==> src/rtl/spi_pkg.sv <==
// Shared SPI link definitions: master FSM states, frame format constants and
// a small elaboration-time helper used to size the phase counter.
package spi_pkg;

  localparam int unsigned SPI_DATA_W = 8;
  localparam logic        SPI_CPOL   = 1'b0;
  localparam logic        SPI_CPHA   = 1'b0;

  typedef enum logic [2:0] {
    ST_IDLE,
    ST_SETUP,
    ST_HIGH,
    ST_LOW,
    ST_HOLD,
    ST_DONE
  } spi_mst_state_t;

  function automatic int unsigned max3(input int unsigned a,
                                       input int unsigned b,
                                       input int unsigned c);
    int unsigned m;
    m = (a > b) ? a : b;
    return (m > c) ? m : c;
  endfunction

endpackage

==> src/rtl/spi_phase_timer.sv <==
// Loadable down-counter; o_tc is high on the last cycle of a loaded duration,
// so a load of N keeps the caller in its state for exactly N cycles.
module spi_phase_timer #(
  parameter int unsigned W = 3
) (
  input  logic         clk,
  input  logic         rst,
  input  logic         i_load,
  input  logic [W-1:0] i_count,
  output logic         o_tc
);

  logic [W-1:0] r_cnt;

  always_ff @(posedge clk) begin
    if (rst) begin
      r_cnt <= '0;
    end else if (i_load) begin
      r_cnt <= i_count - W'(1);
    end else if (r_cnt != '0) begin
      r_cnt <= r_cnt - W'(1);
    end
  end

  assign o_tc = (r_cnt == '0);

endmodule

==> src/rtl/spi_master_ctrl.sv <==
// Single-byte SPI mode-0 master, MSB first. sclk, cs and mosi are registered
// so nothing on miso reaches an output combinationally.
module spi_master_ctrl
  import spi_pkg::*;
#(
  parameter int unsigned CLK_DIV  = 4,
  parameter int unsigned CS_SETUP = 2,
  parameter int unsigned CS_HOLD  = 2
) (
  input  logic                  clk,
  input  logic                  rst,
  input  logic                  start,
  input  logic [SPI_DATA_W-1:0] tx_data,
  output logic                  busy,
  output logic                  done,
  output logic [SPI_DATA_W-1:0] rx_data,
  output logic                  sclk,
  output logic                  cs,
  output logic                  mosi,
  input  logic                  miso
);

  localparam int unsigned     PH_W      = $clog2(max3(CLK_DIV, CS_SETUP, CS_HOLD) + 1);
  localparam logic [PH_W-1:0] DIV_CNT   = PH_W'(CLK_DIV);
  localparam logic [PH_W-1:0] SETUP_CNT = PH_W'(CS_SETUP);
  localparam logic [PH_W-1:0] HOLD_CNT  = PH_W'(CS_HOLD);
  localparam logic [3:0]      LAST_EDGE = 4'(SPI_DATA_W);
  localparam logic [2:0]      TOP_BIT   = 3'(SPI_DATA_W - 1);

  spi_mst_state_t r_state, w_state_nxt;

  logic                  w_tc;
  logic                  w_load;
  logic [PH_W-1:0]       w_load_val;
  logic                  w_accept;
  logic                  w_enter_high;
  logic                  w_enter_low;
  logic                  w_enter_done;

  logic [SPI_DATA_W-1:0] r_shift_tx;
  logic [SPI_DATA_W-1:0] r_shift_rx;
  logic [SPI_DATA_W-1:0] r_rx_data;
  logic [2:0]            r_bit_cnt;
  logic [3:0]            r_edge_cnt;
  logic                  r_cs;
  logic                  r_sclk;
  logic                  r_mosi;
  logic                  r_busy;
  logic                  r_done;

  spi_phase_timer #(
    .W (PH_W)
  ) u_phase_timer (
    .clk     (clk),
    .rst     (rst),
    .i_load  (w_load),
    .i_count (w_load_val),
    .o_tc    (w_tc)
  );

  always_ff @(posedge clk) begin
    if (rst) begin
      r_state <= ST_IDLE;
    end else begin
      r_state <= w_state_nxt;
    end
  end

  // Each transition reloads the shared timer with the duration of the state being entered.
  always_comb begin
    w_state_nxt  = r_state;
    w_load       = 1'b0;
    w_load_val   = '0;
    w_accept     = 1'b0;
    w_enter_high = 1'b0;
    w_enter_low  = 1'b0;
    w_enter_done = 1'b0;
    case (r_state)
      ST_IDLE: begin
        if (start) begin
          w_accept    = 1'b1;
          w_state_nxt = ST_SETUP;
          w_load      = 1'b1;
          w_load_val  = SETUP_CNT;
        end
      end
      ST_SETUP: begin
        if (w_tc) begin
          w_state_nxt  = ST_HIGH;
          w_load       = 1'b1;
          w_load_val   = DIV_CNT;
          w_enter_high = 1'b1;
        end
      end
      ST_HIGH: begin
        if (w_tc) begin
          w_state_nxt = ST_LOW;
          w_load      = 1'b1;
          w_load_val  = DIV_CNT;
          w_enter_low = 1'b1;
        end
      end
      ST_LOW: begin
        if (w_tc) begin
          w_load = 1'b1;
          if (r_edge_cnt == LAST_EDGE) begin
            w_state_nxt = ST_HOLD;
            w_load_val  = HOLD_CNT;
          end else begin
            w_state_nxt  = ST_HIGH;
            w_load_val   = DIV_CNT;
            w_enter_high = 1'b1;
          end
        end
      end
      ST_HOLD: begin
        if (w_tc) begin
          w_state_nxt  = ST_DONE;
          w_enter_done = 1'b1;
        end
      end
      ST_DONE: w_state_nxt = ST_IDLE;
      default: w_state_nxt = ST_IDLE;
    endcase
  end

  always_ff @(posedge clk) begin
    if (rst) begin
      r_cs       <= 1'b1;
      r_sclk     <= SPI_CPOL;
      r_mosi     <= 1'b0;
      r_busy     <= 1'b0;
      r_done     <= 1'b0;
      r_rx_data  <= '0;
      r_shift_tx <= '0;
      r_shift_rx <= '0;
      r_bit_cnt  <= '0;
      r_edge_cnt <= '0;
    end else begin
      r_done <= 1'b0;
      if (w_accept) begin
        r_shift_tx <= tx_data;
        r_bit_cnt  <= TOP_BIT;
        r_edge_cnt <= '0;
        r_mosi     <= tx_data[SPI_DATA_W-1];
        r_cs       <= 1'b0;
        r_busy     <= 1'b1;
      end
      if (w_enter_high) begin
        r_sclk                <= ~SPI_CPOL;
        r_shift_rx[r_bit_cnt] <= miso;
      end
      // mosi advances on the falling edge; after bit 0 it simply holds.
      if (w_enter_low) begin
        r_sclk     <= SPI_CPOL;
        r_edge_cnt <= r_edge_cnt + 4'd1;
        if (r_bit_cnt != '0) begin
          r_bit_cnt <= r_bit_cnt - 3'd1;
          r_mosi    <= r_shift_tx[r_bit_cnt - 3'd1];
        end
      end
      if (w_enter_done) begin
        r_cs      <= 1'b1;
        r_done    <= 1'b1;
        r_busy    <= 1'b0;
        r_rx_data <= r_shift_rx;
      end
    end
  end

  assign cs      = r_cs;
  assign sclk    = r_sclk;
  assign mosi    = r_mosi;
  assign busy    = r_busy;
  assign done    = r_done;
  assign rx_data = r_rx_data;

endmodule
==> config.mk <==
export PLATFORM = asap7
export DESIGN_NAME = spi_master_ctrl
export DESIGN_NICKNAME = d
export VERILOG_FILES = /design/src/rtl/spi_pkg.sv /design/src/rtl/spi_phase_timer.sv /design/src/rtl/spi_master_ctrl.sv
export SDC_FILE = /design/constraint.sdc
export NUM_CORES = 1
export LEC_CHECK = 0
export BUFFER_PORTS_ARGS = -buffer_cell BUFx2_ASAP7_75t_R
export CAP_MARGIN = 20
export CELL_PAD_IN_SITES_DETAIL_PLACEMENT = 0
export CELL_PAD_IN_SITES_GLOBAL_PLACEMENT = 1
export CORE_MARGIN = 2
export CORE_UTILIZATION = 50
export CORNER = TC
export DETAILED_ROUTE_END_ITERATION = 16
export PLACE_DENSITY = 0.9
export SETUP_SLACK_MARGIN = 50.0
export SLEW_MARGIN = 40
export SYNTH_ARGS = -nofsm -noshare
export SYNTH_HDL_FRONTEND = slang
export SYNTH_SLANG_ARGS = --single-unit
export TNS_END_PERCENT = 5
==> constraint.sdc <==
# times in ps, capacitances in fF
create_clock -name clk -period 555 [get_ports clk]
set_input_delay 55.5 -clock clk [delete_from_list [all_inputs] [get_ports clk]]
set_output_delay 55.5 -clock clk [all_outputs]
set_load 1 [all_outputs]
## Yosys cells after proc, flatten, opt, wreduce, memory -nomap -nowiden

Index checks and enable logic that the tools add are counted.

- $add $sub $neg: 4
- Order comparisons: 3
- Equality and inequality tests: 10
- Multiplexer cells: 37
- Reduce and logical (&&, ||, !) cells: 12

Operator list:

| kind | number |
|---|---|
| $mux 3 | 14 |
| $pmux 3 s5 | 1 |
| $mux 1 | 13 |
| $pmux 3 s3 | 1 |
| $sub 3x1->3 const B | 3 |
| $bwmux 8 | 1 |
| $lt 3x4->1 const B | 2 |
| $mux 4 | 2 |
| $ne 2x1->1 const B | 4 |
| $eq 3x2->1 const B | 2 |
| $logic_not 3->1 | 2 |
| $reduce_bool 3->1 | 2 |
| $reduce_or 2->1 | 3 |
| $reduce_and 5->1 | 1 |
| $add 4x1->4 const B | 1 |
| $eq 4x4->1 const B | 1 |
| $pmux 1 s2 | 2 |
| $reduce_bool 2->1 | 2 |
| $bmux 1 s3 | 1 |
| $demux 1 s3 | 1 |
| $eq 3x1->1 const B | 1 |
| $eq 3x3->1 const B | 1 |
| $ge 3x1->1 const B | 1 |
| $reduce_or 3->1 | 1 |
| other kinds (3) | 3 |

- Flip-flop bits (word level): 42
- Bits of input ports: 12
- Word-level logic and storage cells: 78

## Depth between registers and ports, before layout

Gate-level depths: netlist of the first run.

- Word-level depth: 6
- Mapped depth: 7

## By module

A second synthesis of the first run with hierarchy kept.

- Cells, all modules: 233
- Area, all modules: 29.452 sq um

Modules (own cells, without submodules):

| module | times used | cells each | area each (sq um) |
|---|---|---|---|
| spi_master_ctrl | 1 | 212 | 26.915 |
| spi_phase_timer | 1 | 21 | 2.537 |

## Least setup slack after synthesis of the first run

No wires, ideal clock.

- Kind: register to register
- Start: reg u_phase_timer.r_cnt[1]
- End: reg r_mosi (netlist: mosi)
- Library setup time: 20.1 ps
- Arrival: 211.1 ps
- Required time: 534.9 ps
- Setup slack: 323.8 ps
- Stages on the path, launching flop included: 5
- Clock period less this slack: 231.2 ps
- Cell sequence: DFFHQNx1 -> AND3x4 -> AND4x2 -> AO221x1 -> OA211x2

- Longest elaborated chain between the ends: 4

Ends and longest elaborated chain:

| element | RTL line | RTL |
|---|---|---|
| from (decl) | spi_phase_timer.sv:13 | `logic [W-1:0] r_cnt;` |
| from (signal assigned) | spi_phase_timer.sv:19 | `r_cnt <= i_count - W'(1);` |
| from (signal assigned) | spi_phase_timer.sv:21 | `r_cnt <= r_cnt - W'(1);` |
| $logic_not 3->1 | spi_phase_timer.sv:25 | `assign o_tc = (r_cnt == '0);` |
| $mux 1 | spi_master_ctrl.sv:96 | `if (w_tc) begin` |
| $mux 1 | spi_master_ctrl.sv:78 | `case (r_state)` |
| $mux 1 | spi_master_ctrl.sv:154 | `if (w_enter_low) begin` |
| to (signal assigned) | spi_master_ctrl.sv:145 | `r_mosi <= tx_data[SPI_DATA_W-1];` |
| to (signal assigned) | spi_master_ctrl.sv:159 | `r_mosi <= r_shift_tx[r_bit_cnt - 3'd1];` |
| to (decl) | spi_master_ctrl.sv:47 | `logic r_mosi;` |

No other way between the ends.
A chain may end at the register's enable or synchronous reset.

## Final worst setup path of the first run

- Start: reg r_state[2]
- End: reg u_phase_timer.r_cnt[1]

- Longest elaborated chain between the ends: 5

Ends and longest elaborated chain:

| element | RTL line | RTL |
|---|---|---|
| from (decl) | spi_master_ctrl.sv:30 | `spi_mst_state_t r_state, w_state_nxt;` |
| from (signal assigned) | spi_master_ctrl.sv:65 | `r_state <= w_state_nxt;` |
| $eq 3x2->1 / $eq 3x1->1 (equally long branches) | spi_master_ctrl.sv:78 |  |
| $reduce_or 2->1 (no line) | n/a |  |
| $pmux 3 s3 | spi_master_ctrl.sv:78 |  |
| $sub 3x1->3 | spi_phase_timer.sv:19 |  |
| $mux 3 | spi_phase_timer.sv:18 | `end else if (i_load) begin` |

Several ways; a longest one is shown, not always the timed one.

==> results of run 1 <==
[per-stage QoR]
stage | worst slack (ps) | hold slack, ps | utilization (%) | std cells | total power, mW
floorplan | 324 | 51.1 | - | 234 | 0.273
global route | 228 | 18.3 | 56.6 | 304 | 0.335
CTS | 242 | 21.2 | 56.6 | 304 | 0.325
finish | 245 | 21.6 | 56.6 | 304 | 0.324
detailed placement | 247 | 52.3 | 55.0 | 296 | 0.267
global placement | 252 | 52.0 | 55.0 | 296 | 0.267
[cell type report]
cell class | count | area (µm²) | share of cell area, %
well taps | 56 | 1.63 | 4.90
clock inverters | 2 | 0.175 | 0.525
clock buffers | 6 | 0.802 | 2.41
multi-input cells | 134 | 15.2 | 45.5
flip-flops and latches | 41 | 12.0 | 35.9
inverters | 41 | 1.82 | 5.47
repair buffers | 24 | 1.75 | 5.25
[synthesized netlist by cell type (2+ instances only)]
library cell,instances
OA211x2,23
NAND2x1,7
AND3x1,8
DFFHQNx1,41
NOR2x1,3
OR3x1,6
AND2x2,5
OAI22x1,8
BUFx2,6
OR5x1,8
AOI21x1,3
OA21x2,8
BUFx6f,6
AO21x1,5
OR2x2,7
AND4x2,2
BUFx3,4
INVx1,39
AND4x1,13
OR4x1,10
INVx2,2
OAI21x1,3
AOI211x1,4
[state kept, by name, summed over array words and instances (netlist names)]
signal               flops
busy                     1
cs                       1
done                     1
mosi                     1
r_bit_cnt                3
r_edge_cnt               4
r_shift_rx               8
r_shift_tx               7
r_state                  3
rx_data                  8
sclk                     1
u_phase_timer.r_cnt      3
[logic make-up after synthesis]
kind of cell	after synthesis	share of synthesized area, %
xor gates and xnor gates	2	1.04
adders and majority gates	1	0.424
buffers and inverters	59	12.5
DFF	41	38.6
AOI/OAI and AO/OA	56	22.2
and+or+nand+nor	75	25.3
[power breakdown]
| group | total (mW) | internal (mW) | switching, mW |
|---|---|---|---|
| Combinational | 0.124 | 0.0636 | 0.0603 |
| Clock | 0.0611 | 0.0290 | 0.0321 |
| Sequential | 0.139 | 0.114 | 0.0245 |
[worst max-delay path: stages (launching register included)]
cell and delay, ps:
DFFHQNx1 102, AND4x1 98, AOI211x1 37, OR4x1 45
OAI21x1 13
[how the worst min path moves through the flow]
stage                  startpoint            end  slack, ps  cells after the start
floorplan              rx_data[0]     rx_data[0]         51                      1
global placement    r_shift_rx[4]     rx_data[4]         52                      1
detailed placement  r_shift_rx[5]     rx_data[5]         52                      1
CTS                           rst   r_bit_cnt[2]         21                      2
global route           tx_data[1]  r_shift_tx[1]         18                      2
finish                        rst   r_bit_cnt[2]         22                      2
[per-layer routing]
layer | routed length (µm) | track usage [%] | vias to the layer above
M7 | 0 | 0 | -
M6 | 0 | 0 | 0
M5 | 21 | 1.42 | 0
M4 | 42 | 1.91 | 17
M3 | 231 | 8.64 | 76
M2 | 217 | 10.2 | 1094
M1 | - | - | 856
==> flow_summary.ini, run 1 <==
[cts]
cts_tree = built
clk_latency_ps = 56
postCtsHoldBufs = 0
clk_pin_slew_ps = 42
postCtsSetupBuffers = 0
cts-root-buf = BUFx2
post_cts_resized = 0
cts.sinks = 41
cts-htree-levels = 2
numCtsBuffers = 5
ctsLongestPathBuffers = 2

[route]
viasPerCell = 6.72
num_vias = 2043
drc_errors = 0
ant_nets = 0
wl_um = 512
wl_per_cell_um = 1.68
drtIter0Drc = 53
drt_pass1_iterations = 3

[critical_path]
crit_end = u_phase_timer.r_cnt[1]
worstSetupStartpointType = flip-flop
crit-reg2reg-launch = r_state[2]
r2r_cells = 4
critical_path_required_ps = 598
rrSetupSlack_ps = 245
end_kind = flip-flop
crit_path_start = r_state[2]
r2r-end = u_phase_timer.r_cnt[1]
path_max_fanout = 17
crit_type = flip-flop to flip-flop
arrival_ps = 353

[yosys]
yosysTopAreaCellShare_pct = 38.6
yosysSeqAreaShare_pct = 38.6
synth_flop_cell = DFFHQNx1
ys.warnings.count = 1
async_flop_share_pct = 0
ys_top_cells_by_area = DFFHQNx1 (39%), OA211x2 (8.7%), INVx1 (5.5%), AND4x1 (4.3%), OAI22x1 (3.8%)
netlist_instances = 234
syn_area_per_cell_um2 = 0.132
synth_fp_nets = 246
yosysTopAreaCell = DFFHQNx1
ys_types = 36
yosys_register_bits = 41
synth_area_um2 = 31.0

[placement]
gp_congestion = 0.535
place_hpwl_um = 383
placed_area_um2 = 32.3
io_buffers = 24

[timing]
period_share_pct = 55.9
min_period_ps = 310
maxSlewHeadroom_pct = 54.1
hold_violations = 0
final_max_slew_viol_count = 0
tightest_slew_ps = 147
setup_violations = 0
setup_tns_ps = 0
rsz0062_at_grt = no
fmax_mhz = 3220
skew_ps = 4.96

[min_path]
hold_path_class = input port to flip-flop

[die]
rows = 28
fp.dieH_um = 11.9
io_pins = 25
die_x_um = 11.9
die_area_um2 = 141
start_util_pct = 52.7
coreArea_um2 = 58.8

[cells_and_area]
drive_gt1_share_pct = 35.9
fill_cells = 320
postLayoutCellArea_um2 = 33.3
n_antenna_cell = 0
layout_common_cells = DFFHQNx1 (41), INVx1 (39), BUFx2 (29)
area_growth_pct = 7.48
final_common_cell = DFFHQNx1
final_nets = 259

[flow_run]
cap_viol_max_count = 0

[grt]
grtUsageTotal_pct = 4.54
grt_start_max_net_pins = 24
grt_pass1_vias = 1889
grt_first_pass_wirelength_um = 842
gr-total-overflow = 0

[power]
p_per_area_nw_per_um2 = 9720
leakagePower_nw = 27.3
vdd_drop_max_mv = 2.03

[status]
status = complete, no violations
Power figures use the tool's default switching activity.
==> inputs of run 2 (changes only) <==
Settings changed: CORE_UTILIZATION 50 to 42, PLACE_DENSITY 0.9 to 0.81.
Clock period 555 ps to 270 ps, I/O delays scaled along.
==> run 2 against run 1 <==
Sequential power up 90%. Design area increased by 12%. Sequential cell count unchanged. Largest cell class unchanged. Clock skew grew 0.35 ps. Clock power is 110% higher. Power up 130%. Largest power group is now combinational logic.
==> flow_summary.ini, run 2 (synthesis gave the netlist of run 1 again) <==
[timing]
holdWs_ps = 10.6
setup_violations = 0
setup_tns_ps = 0
min_period_ps = 236
maxSlewHeadroom_pct = 75.3
rsz0062_at_grt = yes
setup_ws_ps = 34.3
skew_ps = 5.31
period_share_pct = 87.3
tightest_slew_ps = 79.1
hold_violations = 0
final_max_slew_viol_count = 0
fmax_mhz = 4240

[power]
pwr-share-comb_pct = 47.6
internal_power_mw = 0.481
p_per_area_nw_per_um2 = 20000
vdd_drop_max_mv = 4.41
sw_frac_of_total_pct = 35.4
p_sw_mw = 0.264
leakagePower_nw = 33.1
total_power_mw = 0.745
clkPwrFrac_pct = 16.9
seq_power_share_pct = 35.5

[critical_path]
worstSetupStartpointType = flip-flop
crit-reg2reg-launch = r_edge_cnt[0]
arrival_ps = 292
max_stage_delay_ps = 80
crit_path_cell_trace = INVx1, OR5x1, AND4x1, OA211x2
crit_type = flip-flop to flip-flop
rrSetupSlack_ps = 34
r2r_cells = 4
slowest_stage = DFFHQNx1
critical_path_required_ps = 326
path_max_fanout = 11
r2r-end = r_shift_rx[6]
cpLargestDelayFamily = simple AND/OR/NAND/NOR gates
worst-path-buf-inv = 1
end_kind = flip-flop

[min_path]
hold_path_class = input port to flip-flop
hold_depth = 3
hold_end = r_edge_cnt[0]
hp-start = rst

[cells_and_area]
layout_common_cells = DFFHQNx1 (39), INVx1 (37), BUFx2 (37)
final_common_cell = DFFHQNx1
area_growth_pct = 20.2
instances_no_fill = 348
n_antenna_cell = 0
drive_gt1_share_pct = 46.5
final_nets = 297

[placement]
place_hpwl_um = 413
place_ws_ps = 30.8
io_buffers = 24
dpl.cell_count = 313
gp_congestion = 0.550

[cts]
cts-htree-levels = 2
clk_pin_slew_ps = 43
clk_latency_ps = 56
cts-root-buf = BUFx2
numCtsBuffers = 5
cts.sinks = 41
cts_tree = built
ctsLongestPathBuffers = 2

[flow_run]
cap_viol_max_count = 0

[die]
die_x_um = 12.6
rows = 31
io_pins = 25
fp.dieH_um = 12.6
die_area_um2 = 158
coreArea_um2 = 71.4
start_util_pct = 43.4

[route]
drt_pass1_iterations = 4
wl_m2_um = 246
viasPerCell = 6.47
dr_wl_m3_um = 311
drtIter0Drc = 47
wl_m4_um = 43
wl_um = 615
wl_per_cell_um = 1.77
ant_nets = 0
num_vias = 2251
drc_errors = 0

[grt]
grt_pass1_vias = 2062
grt_start_max_net_pins = 22
grtUsageTotal_pct = 4.70
gr-total-overflow = 0
grt_first_pass_wirelength_mm = 1.00

[status]
status = complete, no violations
run 2: cell types whose count changed in the layout (fill, tap and decap cells not counted), moves of 2 or more:
cell,change
INVx1,-2
BUFx2,+8
BUFx3,+26
DFFHQNx2,+2
DFFHQNx1,-2
INVx2,+2
BUFx6f,+2
run 2: worst max path at each step:
| stage | from | endpoint | slack, ps | depth (start not counted) |
|---|---|---|---|---|
| 2_1_floorplan | u_phase_timer.r_cnt[1] | mosi | 47 | 4 |
| 3_3_place_gp | r_state[0] | r_shift_rx[0] | 32 | 5 |
| 3_5_place_dp | r_state[0] | r_shift_rx[0] | 31 | 5 |
| 4_1_cts | u_phase_timer.r_cnt[2] | r_shift_rx[1] | 40 | 4 |
| 5_1_grt | u_phase_timer.r_cnt[2] | r_edge_cnt[2] | 34 | 5 |
| 6_report | r_edge_cnt[0] | r_shift_rx[6] | 34 | 4 |
run 2: power by group through the flow:
stage / Clock [mW] / Combinational, mW / Sequential [mW]
2_1_floorplan: 0 / 0.296 / 0.265
3_3_place_gp: 0 / 0.297 / 0.271
3_5_place_dp: 0 / 0.297 / 0.272
4_1_cts: 0.127 / 0.352 / 0.264
5_1_grt: 0.132 / 0.369 / 0.266
6_report: 0.126 / 0.355 / 0.264
run 2: repair_timing:
item / in CTS / in global routing
setup buffers: 16 / 0
gates cloned: 3 / 0
pin swaps: 13 / 2
resized for setup: 10 / 1
hold endpoints to repair: 13 / 0
setup endpoints to repair: 35 / 38
hold buffers: 8 / 0
run 2: tightest hold or removal path: cells and delay by family:
| family | cells | cell delay (ps) |
|---|---|---|
| AOI/OAI and AO/OA | 1 | 13 |
| buffers and inverters | 2 | 46 |
run 2: final cells by class:
type / count / area (µm²)
Timing Repair Buffer: 60 / 4.90
Multi-Input combinational cell: 136 / 15.7
Clock buffer: 6 / 0.802
Fill cell: 373 / 34.2
Inverter: 41 / 1.85
Clock inverter: 2 / 0.175
Sequential cell: 41 / 12.0
Tap cell: 62 / 1.81
run 2: stage by stage:
stage	utilization (%)	instance area [µm²]
final	52.1	37.2
after floorplan	-	31.0
after global placement	46.9	33.5
after CTS	52.1	37.2
after detailed placement	46.9	33.5
after global routing	52.1	37.2
run 2: per-layer routing:
layer	up-vias	part of all wire, %	GRT usage (%)
M7	-	0	0
M6	0	0	0
M5	0	2.1	0.930
M4	18	7.0	1.50
M3	111	51	9.81
M2	1185	40	10.4
M1	937	-	-
